**src/rtl/proc_control_unit.sv**
```systemverilog
// proc_control_unit: instruction sequencer for the bus-based processor.
// Latches a 9-bit instruction (op, X, Y) from DIN and steps it through
// timesteps T0..T3, driving the shared bus mux select and register load enables.
//
// Ports
//   clk      : rising-edge clock
//   rst_n    : asynchronous active-low reset
//   run      : start request, sampled only in T0
//   ir_in    : instruction word (DIN), captured in T0 when run=1
//   ir_ld    : IR load strobe (T0 & run)
//   bus_sel  : bus mux channel (0..NREG-1 = Rx, NREG = DIN, NREG+1 = G)
//   r_en     : one-hot general register load enables
//   a_en     : A register load
//   g_en     : G register load
//   add_sub  : ALU op for the G load, 0 = add, 1 = sub
//   done     : one-cycle instruction-complete pulse
module proc_control_unit #(
  parameter int unsigned REG_AW = 3,
  parameter int unsigned NREG   = 2**REG_AW,
  parameter int unsigned IR_W   = 3 + 2*REG_AW,
  parameter int unsigned SEL_W  = $clog2(NREG+2)
) (
  input  logic             clk,
  input  logic             rst_n,
  input  logic             run,
  input  logic [IR_W-1:0]  ir_in,
  output logic             ir_ld,
  output logic [SEL_W-1:0] bus_sel,
  output logic [NREG-1:0]  r_en,
  output logic             a_en,
  output logic             g_en,
  output logic             add_sub,
  output logic             done
);

  localparam logic [2:0] OP_MV  = 3'b000;
  localparam logic [2:0] OP_MVI = 3'b001;
  localparam logic [2:0] OP_ADD = 3'b010;
  localparam logic [2:0] OP_SUB = 3'b011;

  localparam logic [SEL_W-1:0] SEL_DIN = SEL_W'(NREG);
  localparam logic [SEL_W-1:0] SEL_G   = SEL_W'(NREG + 1);

  typedef enum logic [1:0] {
    T0 = 2'd0,
    T1 = 2'd1,
    T2 = 2'd2,
    T3 = 2'd3
  } state_t;

  state_t            state_q;
  state_t            state_d;
  logic [IR_W-1:0]   ir_q;

  logic [2:0]        op;
  logic [REG_AW-1:0] rx;
  logic [REG_AW-1:0] ry;
  logic [NREG-1:0]   rx_onehot;
  logic              is_alu;

  logic              ir_ld_c;
  logic [SEL_W-1:0]  bus_sel_c;
  logic [NREG-1:0]   r_en_c;
  logic              a_en_c;
  logic              g_en_c;
  logic              add_sub_c;
  logic              done_c;

  // Instruction field decode
  assign op        = ir_q[IR_W-1 -: 3];
  assign rx        = ir_q[2*REG_AW-1 -: REG_AW];
  assign ry        = ir_q[REG_AW-1:0];
  assign rx_onehot = NREG'(1) << rx;
  assign is_alu    = (op == OP_ADD) || (op == OP_SUB);

  // State and instruction register
  always_ff @(posedge clk or negedge rst_n) begin
    if (!rst_n) begin
      state_q <= T0;
      ir_q    <= '0;
    end else begin
      state_q <= state_d;
      if ((state_q == T0) && run) begin
        ir_q <= ir_in;
      end
    end
  end

  // Next-state and timestep decode
  always_comb begin
    state_d   = state_q;
    ir_ld_c   = 1'b0;
    bus_sel_c = '0;
    r_en_c    = '0;
    a_en_c    = 1'b0;
    g_en_c    = 1'b0;
    add_sub_c = 1'b0;
    done_c    = 1'b0;

    unique case (state_q)
      T0: begin
        ir_ld_c = run;
        state_d = run ? T1 : T0;
      end
      T1: begin
        state_d = T0;
        unique case (op)
          OP_MV: begin
            bus_sel_c = SEL_W'(ry);
            r_en_c    = rx_onehot;
            done_c    = 1'b1;
          end
          OP_MVI: begin
            bus_sel_c = SEL_DIN;
            r_en_c    = rx_onehot;
            done_c    = 1'b1;
          end
          OP_ADD, OP_SUB: begin
            bus_sel_c = SEL_W'(rx);
            a_en_c    = 1'b1;
            state_d   = T2;
          end
          default: begin
            done_c = 1'b1;
          end
        endcase
      end
      T2: begin
        state_d = T0;
        if (is_alu) begin
          bus_sel_c = SEL_W'(ry);
          g_en_c    = 1'b1;
          add_sub_c = (op == OP_SUB);
          state_d   = T3;
        end
      end
      T3: begin
        state_d = T0;
        if (is_alu) begin
          bus_sel_c = SEL_G;
          r_en_c    = rx_onehot;
          done_c    = 1'b1;
        end
      end
      default: begin
        state_d = T0;
      end
    endcase
  end

  // Force every output low while reset is asserted, independent of run
  assign ir_ld   = rst_n & ir_ld_c;
  assign bus_sel = rst_n ? bus_sel_c : '0;
  assign r_en    = rst_n ? r_en_c : '0;
  assign a_en    = rst_n & a_en_c;
  assign g_en    = rst_n & g_en_c;
  assign add_sub = rst_n & add_sub_c;
  assign done    = rst_n & done_c;

endmodule

```
**config.mk**
```make
export PLATFORM = asap7
export DESIGN_NAME = proc_control_unit
export DESIGN_NICKNAME = d
export VERILOG_FILES = /design/src/rtl/proc_control_unit.sv
export SDC_FILE = /design/constraint.sdc
export NUM_CORES = 1
export LEC_CHECK = 0
export CAP_MARGIN = 0
export CORE_ASPECT_RATIO = 0.9
export CORE_MARGIN = 1.5
export CORE_UTILIZATION = 60
export CORNER = WC
export DETAILED_ROUTE_END_ITERATION = 8
export DONT_BUFFER_PORTS = 1
export PLACE_DENSITY = 0.78
export SYNTH_ARGS = -nofsm -noshare
export SYNTH_HDL_FRONTEND = slang
export SYNTH_SLANG_ARGS = --single-unit
```
**constraint.sdc**
```tcl
# times in ps, capacitances in fF
create_clock -name clk -period 469 [get_ports clk]
set_clock_uncertainty 20 [all_clocks]
set_input_delay 93.8 -clock clk [delete_from_list [all_inputs] [get_ports clk]]
set_output_delay 93.8 -clock clk [all_outputs]
set_load 2 [all_outputs]
```
==> impl_metrics.sql, run 1 <==
INSERT INTO impl_metrics (metric_group, metric, value, unit) VALUES
('die', 'dieWidth', '7.45', 'um'),
('pwr', 'vdd_drop_max', '0.00221', 'V'),
('yosys', 'seq_area_frac_synth', '38.9', '%'),
('clock_tree', 'clkSinkCount', '11', ''),
('pwr', 'power_report.internal_total', '0.0679', 'mW'),
('worst_setup_path', 'cp_peak_stage_delay', '108', 'ps'),
('routing', 'drt-wirelength-per-cell', '1.71', 'um'),
('clock_tree', 'tritoncts.num_buffers', '3', ''),
('yosys', 'ys_dominant_reg_cell', 'DFFASRHQNx1_ASAP7_75t_R', ''),
('worst_setup_path', 'critPathArrivalTime', '363', 'ps'),
('finish', 'flow.area_growth_from_synthesis', '23.0', '%'),
('global_route', 'grt_util_all_layers', '5.33', '%'),
('yosys', 'yosysWarnings', '1', ''),
('timing', 'unrepaired_setup_endpoints_after_global_routing', 'yes', ''),
('yosys', 'synth_largest_type_area_fraction', '38.9', '%'),
('clock_tree', 'cts_root_buffer', 'BUFx2_ASAP7_75t_R', ''),
('timing', 'maxSlewViolCount', '0', ''),
('timing', 'fin_crit', '476', 'ps'),
('placement', 'dpl_cell_area', '11.8', 'um2'),
('die', 'io_pins', '29', ''),
('finish', 'core_utilization_of_the_finished_layout', '78.7', '%'),
('yosys', 'number_of_synthesized_register_bits', '11', ''),
('pwr', 'total_leakage_power', '152', 'nW'),
('timing', 'timing.fmax', '2100', 'MHz'),
('die', 'dieHeight', '7.01', 'um'),
('pwr', 'power.share.clock', '12.4', '%'),
('timing', 'finalHoldViolCount', '0', ''),
('finish', 'antennaDiodeCount', '0', ''),
('placement', 'numPortBuffers', '0', ''),
('timing', 'worstMarginPinSlew', '96.4', 'ps'),
('yosys', 'post-synth-top-count-cell', 'AND2x2_ASAP7_75t_R', ''),
('worst_hold_path', 'min_path_type', 'in2async', ''),
('routing', 'drtIter0Drc', '17', ''),
('die', 'effective_utilization_at_floorplan', '64.0', '%'),
('yosys', 'syn-mean-instance-area', '0.126', 'um2'),
('die', 'row_count', '14', ''),
('worst_setup_path', 'crit_path_cell_trace', 'BUFx3, BUFx3, AND4x1, OR2x2, AO32x1', ''),
('worst_setup_path', 'worst-setup-path-type', 'reg2out', ''),
('yosys', 'synthCells', '85', ''),
('clock_tree', 'worst_skew_pair.late_latency', '58', 'ps'),
('run_status', 'violations', 'negative setup slack', ''),
('pwr', 'switching_power', '0.0432', 'mW'),
('pwr', 'sequentialPowerShare', '38.4', '%'),
('global_route', 'grt_pass1_wl', '359', 'um'),
('yosys', 'proportion_of_register_bits_with_asynchronous_set_or_reset_after_synthesis', '100', '%'),
('clock_tree', 'cts.path.max_buffers', '2', ''),
('run_status', 'outcome', 'finished, violations left', ''),
('worst_setup_path', 'worstSetupEndpointType', 'output port', ''),
('clock_tree', 'clock_tree.htree_level_count', '1', ''),
('finish', 'nFillCells', '96', ''),
('run', 'drv_cap', '0', ''),
('timing', 'worst_slack', '-7.43', 'ps'),
('die', 'fp.coreArea', '16.7', 'um2'),
('pwr', 'power.share.switching', '38.8', '%'),
('global_route', 'largest_net_degree_at_the_start_of_global_routing', '12', ''),
('yosys', 'post_synth_most_frequent_cells', 'AND2x2_ASAP7_75t_R, DFFASRHQNx1_ASAP7_75t_R, AND3x1_ASAP7_75t_R', ''),
('global_route', 'gr-total-overflow', '0', ''),
('yosys', 'syn_area', '10.7', 'um2'),
('timing', 'final.period_utilization', '102', '%'),
('global_route', 'grt_pass1_vias', '752', ''),
('routing', 'ant_nets', '0', ''),
('routing', 'num_vias', '825', ''),
('pwr', 'comb_power_share', '49.2', '%'),
('worst_setup_path', 'worstSetupStartpointType', 'flop', ''),
('worst_setup_path', 'cpMaxStageDelayCell', 'DFFASRHQNx1_ASAP7_75t_R', ''),
('routing', 'detail_route.wirelength', '227', 'um'),
('placement', 'globalplace.congestion', '0.515', ''),
('timing', 'setup_violations', '9', ''),
('placement', 'dp_hpwl', '173', 'um'),
('clock_tree', 'clock_pin_slew_reported_for_the_worst_setup_and_hold_paths_after_clock_tree_synthesis', '31', 'ps'),
('finish', 'postLayoutCellArea', '13.2', 'um2');
==> flip-flops by register name, summed over array words and instances (netlist names) <==
register / cells
state_q: 2
ir_q: 9
==> what timing repair did <==
| action | CTS | global route |
|---|---|---|
| resized for setup | 12 | 3 |
| hold buffers | 1 | 0 |
| pin swaps | 6 | 2 |
| setup buffers | 6 | 0 |
| endpoints found under the setup margin | 13 | 14 |
| hold endpoints to repair | 11 | 0 |
==> final cells by class <==
cell class	count	area, um2	area share, %
flip-flops and latches	11	4.17	31.6
repair buffers	11	1.01	7.63
clock buffers	4	0.292	2.21
multi-input cells	58	5.88	44.6
tie cells	11	0.481	3.65
well taps	28	0.816	6.19
inverters	10	0.539	4.09
==> cell families (layout without fill, tap and decap cells) <==
family	Yosys count	after routing	synth area share (%)
other cells	1	11	0.408
flops	11	11	38.9
buf+inv	15	25	9.12
compound gates	16	16	15.4
xor+xnor	2	2	2.99
simple gates	40	40	33.2
==> placed cells by master (no fill, tap or decap) <==
master and n:
NOR2x1_ASAP7_75t_R 7, AO32x1_ASAP7_75t_R 1, XOR2x2_ASAP7_75t_R 1, OR4x1_ASAP7_75t_R 1
AND2x2_ASAP7_75t_R 11, AND3x2_ASAP7_75t_R 8, OAI22x1_ASAP7_75t_R 2, AND3x1_ASAP7_75t_R 1
OR4x2_ASAP7_75t_R 1, BUFx6f_ASAP7_75t_R 2, OAI21x1_ASAP7_75t_R 1, OR3x1_ASAP7_75t_R 2
INVx4_ASAP7_75t_R 2, OR2x2_ASAP7_75t_R 3, INVx2_ASAP7_75t_R 1, XNOR2x2_ASAP7_75t_R 1
BUFx2_ASAP7_75t_R 9, BUFx3_ASAP7_75t_R 4, OA21x2_ASAP7_75t_R 3, NAND2x1_ASAP7_75t_R 2
INVx1_ASAP7_75t_R 7, AO21x1_ASAP7_75t_R 8, AND2x4_ASAP7_75t_R 2, OA211x2_ASAP7_75t_R 1
AND4x1_ASAP7_75t_R 1, AND3x4_ASAP7_75t_R 1, TIEHIx1_ASAP7_75t_R 11, DFFASRHQNx1_ASAP7_75t_R 11
==> power by group through the flow <==
stage	logic (mW)	registers, mW	clock network [mW]
2_1_floorplan	0.0435	0.0418	0
3_3_place_gp	0.0447	0.0444	0
3_5_place_dp	0.0451	0.0447	0
4_1_cts	0.0531	0.0425	0.0139
5_1_grt	0.0569	0.0433	0.0146
6_report	0.0547	0.0428	0.0138
==> through the flow <==
| stage | hold slack [ps] | setup slack [ps] | std cells | total power, mW |
|---|---|---|---|---|
| 3_3_place_gp | 46.0 | 40.9 | 122 | 0.0891 |
| 2_1_floorplan | 45.6 | 49.3 | 95 | 0.0853 |
| 6_report | 13.9 | -7.43 | 133 | 0.111 |
| 4_1_cts | 14.0 | -5.26 | 133 | 0.110 |
| 3_5_place_dp | 46.0 | 37.4 | 122 | 0.0897 |
| 5_1_grt | 12.3 | -18.8 | 133 | 0.115 |
==> worst register-to-register path, stage by stage, from the launching register on <==
cell	delay, ps
DFFASRHQNx1_ASAP7_75t_R	108
BUFx3_ASAP7_75t_R	45
INVx4_ASAP7_75t_R	12
BUFx2_ASAP7_75t_R	30
OR3x1_ASAP7_75t_R	51
OR2x2_ASAP7_75t_R	43
OA21x2_ASAP7_75t_R	30
==> worst paths after layout <==
kind / depth (start not counted) / to / slack [ps] / startpoint
min reg2reg: 2 / ir_q[0] / 100 / ir_q[0]
max: 5 / bus_sel[0] / -7 / state_q[1]
max in group asynchronous: 1 / state_q[1] / 391 / rst_n
max reg2reg: 6 / ir_q[5] / 102 / state_q[1]
min: 1 / ir_q[7] / 14 / rst_n
min in group clk: 1 / ir_q[1] / 16 / ir_in[1]
==> routing by layer <==
layer  up-vias  wire length [um]  global-route usage [%]
M4          15                33                    3.31
M7           -                 0                       0
M2         422                79                    10.7
M3          82                98                    9.86
M1         306                 -                       -
M5           0                14                    2.41
M6           0                 0                       0
(Power assumes the default switching activity.)
==> inputs of run 2 (changes only) <==
- CORE_MARGIN: 1.5 -> 1
==> run 2 against run 1 <==
  * The flow still finishes with violations (negative setup slack)
  * Core utilization fell by 0.78 points
  * Sequential share of layout area rose by 0.32 points
  * Cell count rose by 0.75%
  * Combinational power is 4.4% lower
  * Sequential cell count unchanged
  * Sequential power grew 2%
  * Clock power increased by 40%
  * Largest cell class unchanged
  * Largest power group unchanged
==> impl_metrics.sql, run 2 (same netlist as run 1, synthesis figures left out) <==
INSERT INTO impl_metrics (metric_group, metric, value, unit) VALUES
('timing', 'holdWs', '10.2', 'ps'),
('worst_setup_path', 'worstSetupStartpointType', 'flop', ''),
('timing', 'timing.fmax', '2070', 'MHz'),
('routing', 'ant_nets', '0', ''),
('clock_tree', 'cts_root_buffer', 'BUFx2_ASAP7_75t_R', ''),
('run', 'drv_cap', '0', ''),
('pwr', 'power_density', '8830', 'nW/um2'),
('die', 'dieWidth', '6.45', 'um'),
('worst_setup_path', 'worst-setup-path-type', 'reg2out', ''),
('clock_tree', 'cts.path.max_buffers', '2', ''),
('timing', 'worstMarginPinSlew', '97.9', 'ps'),
('die', 'row_count', '14', ''),
('global_route', 'grt_pass1_wl', '335', 'um'),
('die', 'floorplan.die_area', '38.8', 'um2'),
('routing', 'detail_route.wirelength', '210', 'um'),
('pwr', 'total_leakage_power', '147', 'nW'),
('routing', 'drtIter0Drc', '13', ''),
('routing', 'drcViolationCount', '0', ''),
('routing', 'drt-wirelength-per-cell', '1.57', 'um'),
('clock_tree', 'worst_skew_pair.late_latency', '60', 'ps'),
('worst_setup_path', 'cpLargestDelayFamily', 'flip-flops', ''),
('clock_tree', 'clock_pin_slew_reported_for_the_worst_setup_and_hold_paths_after_clock_tree_synthesis', '35', 'ps'),
('worst_setup_path', 'peak_fanout_along_the_critical_path', '4', ''),
('timing', 'finalHoldViolCount', '0', ''),
('finish', 'layout.cells.non_filler', '134', ''),
('worst_setup_path', 'cpMaxStageDelayCell', 'DFFASRHQNx1_ASAP7_75t_R', ''),
('global_route', 'grt_pass1_vias', '764', ''),
('clock_tree', 'clock_tree.htree_level_count', '1', ''),
('worst_setup_path', 'critPathMostFrequentCell', 'INVx4_ASAP7_75t_R', ''),
('global_route', 'grt_util_all_layers', '7.07', '%'),
('die', 'fp.coreArea', '16.7', 'um2'),
('clock_tree', 'tritoncts', 'built', ''),
('placement', 'dpl_cell_area', '11.8', 'um2'),
('clock_tree', 'tritoncts.num_buffers', '3', ''),
('finish', 'flow.area_growth_from_synthesis', '21.8', '%'),
('placement', 'numPortBuffers', '0', ''),
('finish', 'drive_gt1_share', '47.2', '%'),
('timing', 'fin_crit', '482', 'ps'),
('finish', 'postLayoutCellArea', '13.0', 'um2'),
('worst_setup_path', 'worst_ep_required_time', '355', 'ps'),
('timing', 'maxSlewViolCount', '0', ''),
('worst_setup_path', 'r2r_end', 'ir_q[4]', ''),
('worst_setup_path', 'worst_r2r_path_depth', '5', ''),
('pwr', 'vdd_drop_max', '0.00296', 'V'),
('placement', 'globalplace.congestion', '0.520', ''),
('timing', 'worst_slack', '-13.2', 'ps'),
('finish', 'antennaDiodeCount', '0', ''),
('finish', 'mostFrequentLayoutCells', 'AND2x2_ASAP7_75t_R, BUFx2_ASAP7_75t_R, DFFASRHQNx1_ASAP7_75t_R, TIEHIx1_ASAP7_75t_R', ''),
('finish', 'largest_reg_flops', '9', ''),
('die', 'dieHeight', '6.01', 'um'),
('finish', 'registers_with_the_most_flip_flops', 'ir_q x9, state_q x2', ''),
('timing', 'max_slew_margin', '69.4', '%'),
('timing', 'unrepaired_setup_endpoints_after_global_routing', 'yes', ''),
('timing', 'finalSetupTns', '-106', 'ps'),
('worst_setup_path', 'rr_startpoint', 'state_q[1]', ''),
('routing', 'detail_route.vias_per_cell', '5.87', ''),
('global_route', 'largest_net_degree_at_the_start_of_global_routing', '12', ''),
('timing', 'final.period_utilization', '103', '%'),
('worst_setup_path', 'timing.critical_path.buf_inv', '3', ''),
('worst_setup_path', 'critPathArrivalTime', '368', 'ps'),
('timing', 'setup_violations', '11', ''),
('worst_setup_path', 'worstSetupEndpointType', 'output port', ''),
('routing', 'num_vias', '786', ''),
('run_status', 'violations', 'negative setup slack', ''),
('finish', 'finish.net_count', '119', ''),
('routing', 'drt-pass1-iter-count', '2', ''),
('run_status', 'outcome', 'finished, violations left', ''),
('die', 'io_pins', '29', ''),
('die', 'effective_utilization_at_floorplan', '64.0', '%'),
('clock_tree', 'clkSinkCount', '11', ''),
('worst_setup_path', 'r2r_slack', '88', 'ps'),
('placement', 'pre_cts_slack', '37.3', 'ps'),
('worst_hold_path', 'min_path_type', 'in2async', ''),
('global_route', 'gr-total-overflow', '0', ''),
('worst_setup_path', 'crit_path_cell_trace', 'BUFx3, INVx4, OR4x2, INVx4, AO32x1', ''),
('finish', 'layout.cells.most_common', 'AND2x2_ASAP7_75t_R', ''),
('placement', 'dp_hpwl', '162', 'um'),
('placement', 'placed_cells_incl_taps', '122', ''),
('worst_setup_path', 'cp_peak_stage_delay', '107', 'ps'),
('finish', 'largest_register', 'ir_q', '');
run 2: changes by cell type in the layout (fill, tap and decap cells not counted), sizes merged:
cell / previous run / this run
BUF: 15 / 16
run 2: repair_timing:
item,4_1_cts,5_1_grt
gates resized for setup,9,1
hold buffers,1,0
pin swaps,3,1
setup endpoints to repair,13,13
setup buffers,5,2
endpoints found under the hold margin,11,0
gates cloned,0,0
run 2: layout make-up:
class / instances / area [um2]
Tie cell: 11 / 0.481
Tap cell: 28 / 0.816
Multi-Input combinational cell: 58 / 5.64
Timing Repair Buffer: 12 / 0.977
Sequential cell: 11 / 4.17
Inverter: 10 / 0.539
Fill cell: 82 / 3.69
Clock buffer: 4 / 0.423
run 2: stage by stage:
stage | utilization (%) | total power [mW]
after floorplan | - | 0.0853
after detailed placement | 70.6 | 0.0898
after CTS | 77.0 | 0.113
after global routing | 78.0 | 0.120
final | 78.0 | 0.115
after global placement | 70.6 | 0.0889
run 2: worst register-to-register path, stage delays in order (launching register included):
cell and delay (ps):
DFFASRHQNx1_ASAP7_75t_R 107, BUFx2_ASAP7_75t_R 44, AND3x1_ASAP7_75t_R 52, BUFx2_ASAP7_75t_R 61, AND2x2_ASAP7_75t_R 43, AO21x1_ASAP7_75t_R 23
run 2: metal layers:
| metal | up-vias | GRT usage [%] | routed length [um] |
|---|---|---|---|
| M1 | 308 | - | - |
| M2 | 402 | 15.4 | 72 |
| M3 | 62 | 13.0 | 91 |
| M4 | 14 | 3.04 | 34 |
| M5 | 0 | 3.45 | 12 |
| M6 | 0 | 0 | 0 |
| M7 | - | 0 | 0 |
run 2: worst max path at each step:
stage,cells past startpoint,to,startpoint
global route,5,bus_sel[0],state_q[1]
finish,5,bus_sel[0],state_q[1]
detailed placement,4,r_en[4],state_q[1]
CTS,5,bus_sel[0],state_q[1]
floorplan,5,bus_sel[0],state_q[0]
global placement,4,r_en[2],state_q[1]
run 2: power by group:
group	switching (mW)	internal (mW)	total, mW
registers	0.0107	0.0330	0.0437
clock network	0.00721	0.0121	0.0193
logic	0.0248	0.0274	0.0523
total	0.0428	0.0724	0.115
==> inputs of run 3 (changes only) <==
--- a/config.mk
+++ b/config.mk
@@ -15,2 +15,3 @@
 export PLACE_DENSITY = 0.78
+export SKIP_LAST_GASP = 1
 export SYNTH_ARGS = -nofsm -noshare
==> constraint.sdc (replaced) <==
# times in ps, capacitances in fF
create_clock -name clk -period 469 [get_ports clk]
set_clock_uncertainty 20 [all_clocks]
set_input_delay 117.25 -clock clk [delete_from_list [all_inputs] [get_ports clk]]
set_output_delay 117.25 -clock clk [all_outputs]
set_load 2 [all_outputs]
==> run 3 against run 2 <==
  * The run still ends with negative setup slack unresolved
  * Wire length grew 0.95%
  * Non-clock buffer count grew 7
  * Combinational power grew 14%
  * Sequential cell count is the same
  * Sequential power is essentially flat
  * Register-to-register slack lost 72 ps
  * Cell area grew 5.6%
  * Count of clock-buffer cells in the layout is the same
  * Setup slack lost 21 ps
  * Cell count grew 5.2%
  * First-iteration DRC count grew 15%
  * Die area is the same
==> impl_metrics.sql, run 3 (same netlist as run 1, synthesis figures left out) <==
INSERT INTO impl_metrics (metric_group, metric, value, unit) VALUES
('global_route', 'grt_pass1_wl', '335', 'um'),
('placement', 'placed_cells_incl_taps', '123', ''),
('timing', 'worstMarginPinSlew', '95.6', 'ps'),
('global_route', 'largest_net_degree_at_the_start_of_global_routing', '14', ''),
('placement', 'numPortBuffers', '0', ''),
('worst_setup_path', 'critical_path_cell_count', '5', ''),
('timing', 'max_slew_margin', '70.1', '%'),
('worst_setup_path', 'worst_r2r_path_depth', '9', ''),
('finish', 'flow.area_growth_from_synthesis', '28.6', '%'),
('finish', 'registers_with_the_most_flip_flops', 'ir_q x9, state_q x2', ''),
('routing', 'num_vias', '826', ''),
('clock_tree', 'tritoncts', 'built', ''),
('routing', 'detail_route.wirelength', '212', 'um'),
('worst_setup_path', 'r2r_slack', '16', 'ps'),
('placement', 'globalplace.congestion', '0.510', ''),
('pwr', 'vdd_drop_max', '0.00265', 'V'),
('routing', 'drcViolationCount', '0', ''),
('finish', 'largest_reg_flops', '9', ''),
('placement', 'dp_hpwl', '156', 'um'),
('die', 'row_count', '14', ''),
('run_status', 'violations', 'negative setup slack', ''),
('clock_tree', 'worst_skew_pair.late_latency', '60', 'ps'),
('timing', 'worst_slack', '-34.2', 'ps'),
('finish', 'layout.cells.most_common', 'BUFx2_ASAP7_75t_R', ''),
('routing', 'ant_nets', '0', ''),
('worst_setup_path', 'crit_end', 'bus_sel[0]', ''),
('timing', 'maxSlewViolCount', '0', ''),
('worst_setup_path', 'r2r_end', 'ir_q[4]', ''),
('global_route', 'grt_util_all_layers', '7.11', '%'),
('placement', 'dpl_cell_area', '11.9', 'um2'),
('timing', 'finalHoldViolCount', '0', ''),
('pwr', 'power_density', '8490', 'nW/um2'),
('timing', 'fin_crit', '503', 'ps'),
('finish', 'antennaDiodeCount', '0', ''),
('global_route', 'gr-total-overflow', '0', ''),
('finish', 'postLayoutCellArea', '13.8', 'um2'),
('die', 'fp.coreArea', '16.7', 'um2'),
('pwr', 'total_leakage_power', '162', 'nW'),
('finish', 'mostFrequentLayoutCells', 'BUFx2_ASAP7_75t_R, AND2x2_ASAP7_75t_R, DFFASRHQNx1_ASAP7_75t_R, TIEHIx1_ASAP7_75t_R', ''),
('worst_setup_path', 'cpMaxStageDelayCell', 'DFFASRHQNx1_ASAP7_75t_R', ''),
('worst_setup_path', 'peak_fanout_along_the_critical_path', '3', ''),
('die', 'dieHeight', '6.01', 'um'),
('worst_hold_path', 'min_path_type', 'in2async', ''),
('worst_setup_path', 'cp_peak_stage_delay', '109', 'ps'),
('clock_tree', 'tritoncts.num_buffers', '3', ''),
('worst_setup_path', 'crit_path_cell_trace', 'BUFx2, BUFx3, AND4x1, OR2x2, AO32x1', ''),
('die', 'effective_utilization_at_floorplan', '64.0', '%'),
('die', 'dieWidth', '6.45', 'um'),
('worst_setup_path', 'worst-setup-path-type', 'reg2out', ''),
('finish', 'nFillCells', '79', ''),
('global_route', 'grt_pass1_vias', '746', ''),
('timing', 'final.period_utilization', '107', '%'),
('worst_setup_path', 'worst_ep_required_time', '332', 'ps'),
('clock_tree', 'clock_tree.htree_level_count', '1', ''),
('timing', 'timing.fmax', '1990', 'MHz'),
('timing', 'setup_violations', '14', ''),
('clock_tree', 'cts.path.max_buffers', '2', ''),
('worst_setup_path', 'worstSetupEndpointType', 'output port', ''),
('run', 'drv_cap', '0', ''),
('worst_setup_path', 'cpLargestDelayFamily', 'flip-flops', ''),
('run_status', 'outcome', 'finished, violations left', ''),
('clock_tree', 'clkSinkCount', '11', ''),
('worst_setup_path', 'worst_setup_path_startpoint', 'state_q[1]', ''),
('worst_setup_path', 'worstSetupStartpointType', 'flop', ''),
('clock_tree', 'clock_pin_slew_reported_for_the_worst_setup_and_hold_paths_after_clock_tree_synthesis', '33', 'ps'),
('timing', 'unrepaired_setup_endpoints_after_global_routing', 'yes', ''),
('die', 'floorplan.die_area', '38.8', 'um2'),
('routing', 'drt-pass1-iter-count', '2', ''),
('worst_setup_path', 'critPathArrivalTime', '366', 'ps'),
('clock_tree', 'cts_root_buffer', 'BUFx2_ASAP7_75t_R', ''),
('finish', 'largest_register', 'ir_q', ''),
('routing', 'drtIter0Drc', '15', ''),
('die', 'io_pins', '29', ''),
('routing', 'detail_route.vias_per_cell', '5.86', ''),
('finish', 'layout.cells.non_filler', '141', ''),
('worst_setup_path', 'rr_startpoint', 'state_q[1]', ''),
('finish', 'finish.net_count', '126', ''),
('finish', 'drive_gt1_share', '51.3', '%'),
('routing', 'drt-wirelength-per-cell', '1.50', 'um'),
('worst_setup_path', 'timing.critical_path.buf_inv', '2', '');
==> run 3: cell types whose count changed in the layout (fill, tap and decap cells not counted), sizes merged <==
cell and delta:
BUF +7
==> run 3: final cells by class <==
| class | count | area, um2 | share of cell area [%] |
|---|---|---|---|
| Tap cell | 28 | 0.816 | 5.93 |
| Clock buffer | 4 | 0.292 | 2.12 |
| Sequential cell | 11 | 4.17 | 30.3 |
| Timing Repair Buffer | 19 | 1.66 | 12.1 |
| Tie cell | 11 | 0.481 | 3.49 |
| Inverter | 10 | 0.539 | 3.92 |
| Multi-Input combinational cell | 58 | 5.82 | 42.2 |
==> run 3: how the worst min path moves through the flow <==
stage / start / endpoint / slack [ps] / cells past startpoint
final: rst_n / ir_q[8] / 27 / 1
after global routing: rst_n / ir_q[8] / 24 / 1
after CTS: rst_n / ir_q[0] / 1 / 0
after detailed placement: rst_n / ir_q[8] / 69 / 0
after global placement: rst_n / ir_q[8] / 69 / 0
after floorplan: rst_n / ir_q[0] / 69 / 0
==> run 3: where the power goes <==
part,leakage [nW],switching [mW],internal (mW),total (mW)
Clock,3.77,0.00711,0.00671,0.0138
Sequential,25.8,0.0106,0.0330,0.0436
Combinational,133,0.0270,0.0324,0.0595
==> run 3: layer usage <==
| layer | routed length [um] | GRT usage, % |
|---|---|---|
| M2 | 66 | 14.2 |
| M3 | 97 | 12.6 |
| M4 | 41 | 5.53 |
| M5 | 8 | 2.99 |
| M6 | 0 | 0 |
| M7 | 0 | 0 |
==> run 3: what timing repair did <==
action,4_1_cts,5_1_grt
gates cloned,0,0
pin swaps,4,5
endpoints found under the setup margin,13,15
hold endpoints to repair,5,6
hold buffers,1,1
setup buffers,5,7
gates resized for setup,12,7
==> run 3: worst reg2reg max path, stage by stage (launching register included) <==
cell and delay [ps]:
DFFASRHQNx1_ASAP7_75t_R 101, BUFx3_ASAP7_75t_R 42, BUFx6f_ASAP7_75t_R 26, BUFx2_ASAP7_75t_R 26
BUFx6f_ASAP7_75t_R 22, AND3x1_ASAP7_75t_R 38, BUFx2_ASAP7_75t_R 29, BUFx2_ASAP7_75t_R 52
AND2x2_ASAP7_75t_R 45, AO21x1_ASAP7_75t_R 22
==> run 3: through the flow <==
stage	setup WS (ps)	TNS [ps]	utilization (%)	power (mW)	hold slack [ps]
finish	-34.2	-349	82.3	0.117	26.9
global route	-44.9	-495	82.3	0.121	24.0
CTS	-32.9	-307	77.4	0.110	0.989
detailed placement	24.5	0	71.0	0.0900	69.3
global placement	28.3	0	71.0	0.0894	69.3
floorplan	25.8	0	-	0.0853	69.0
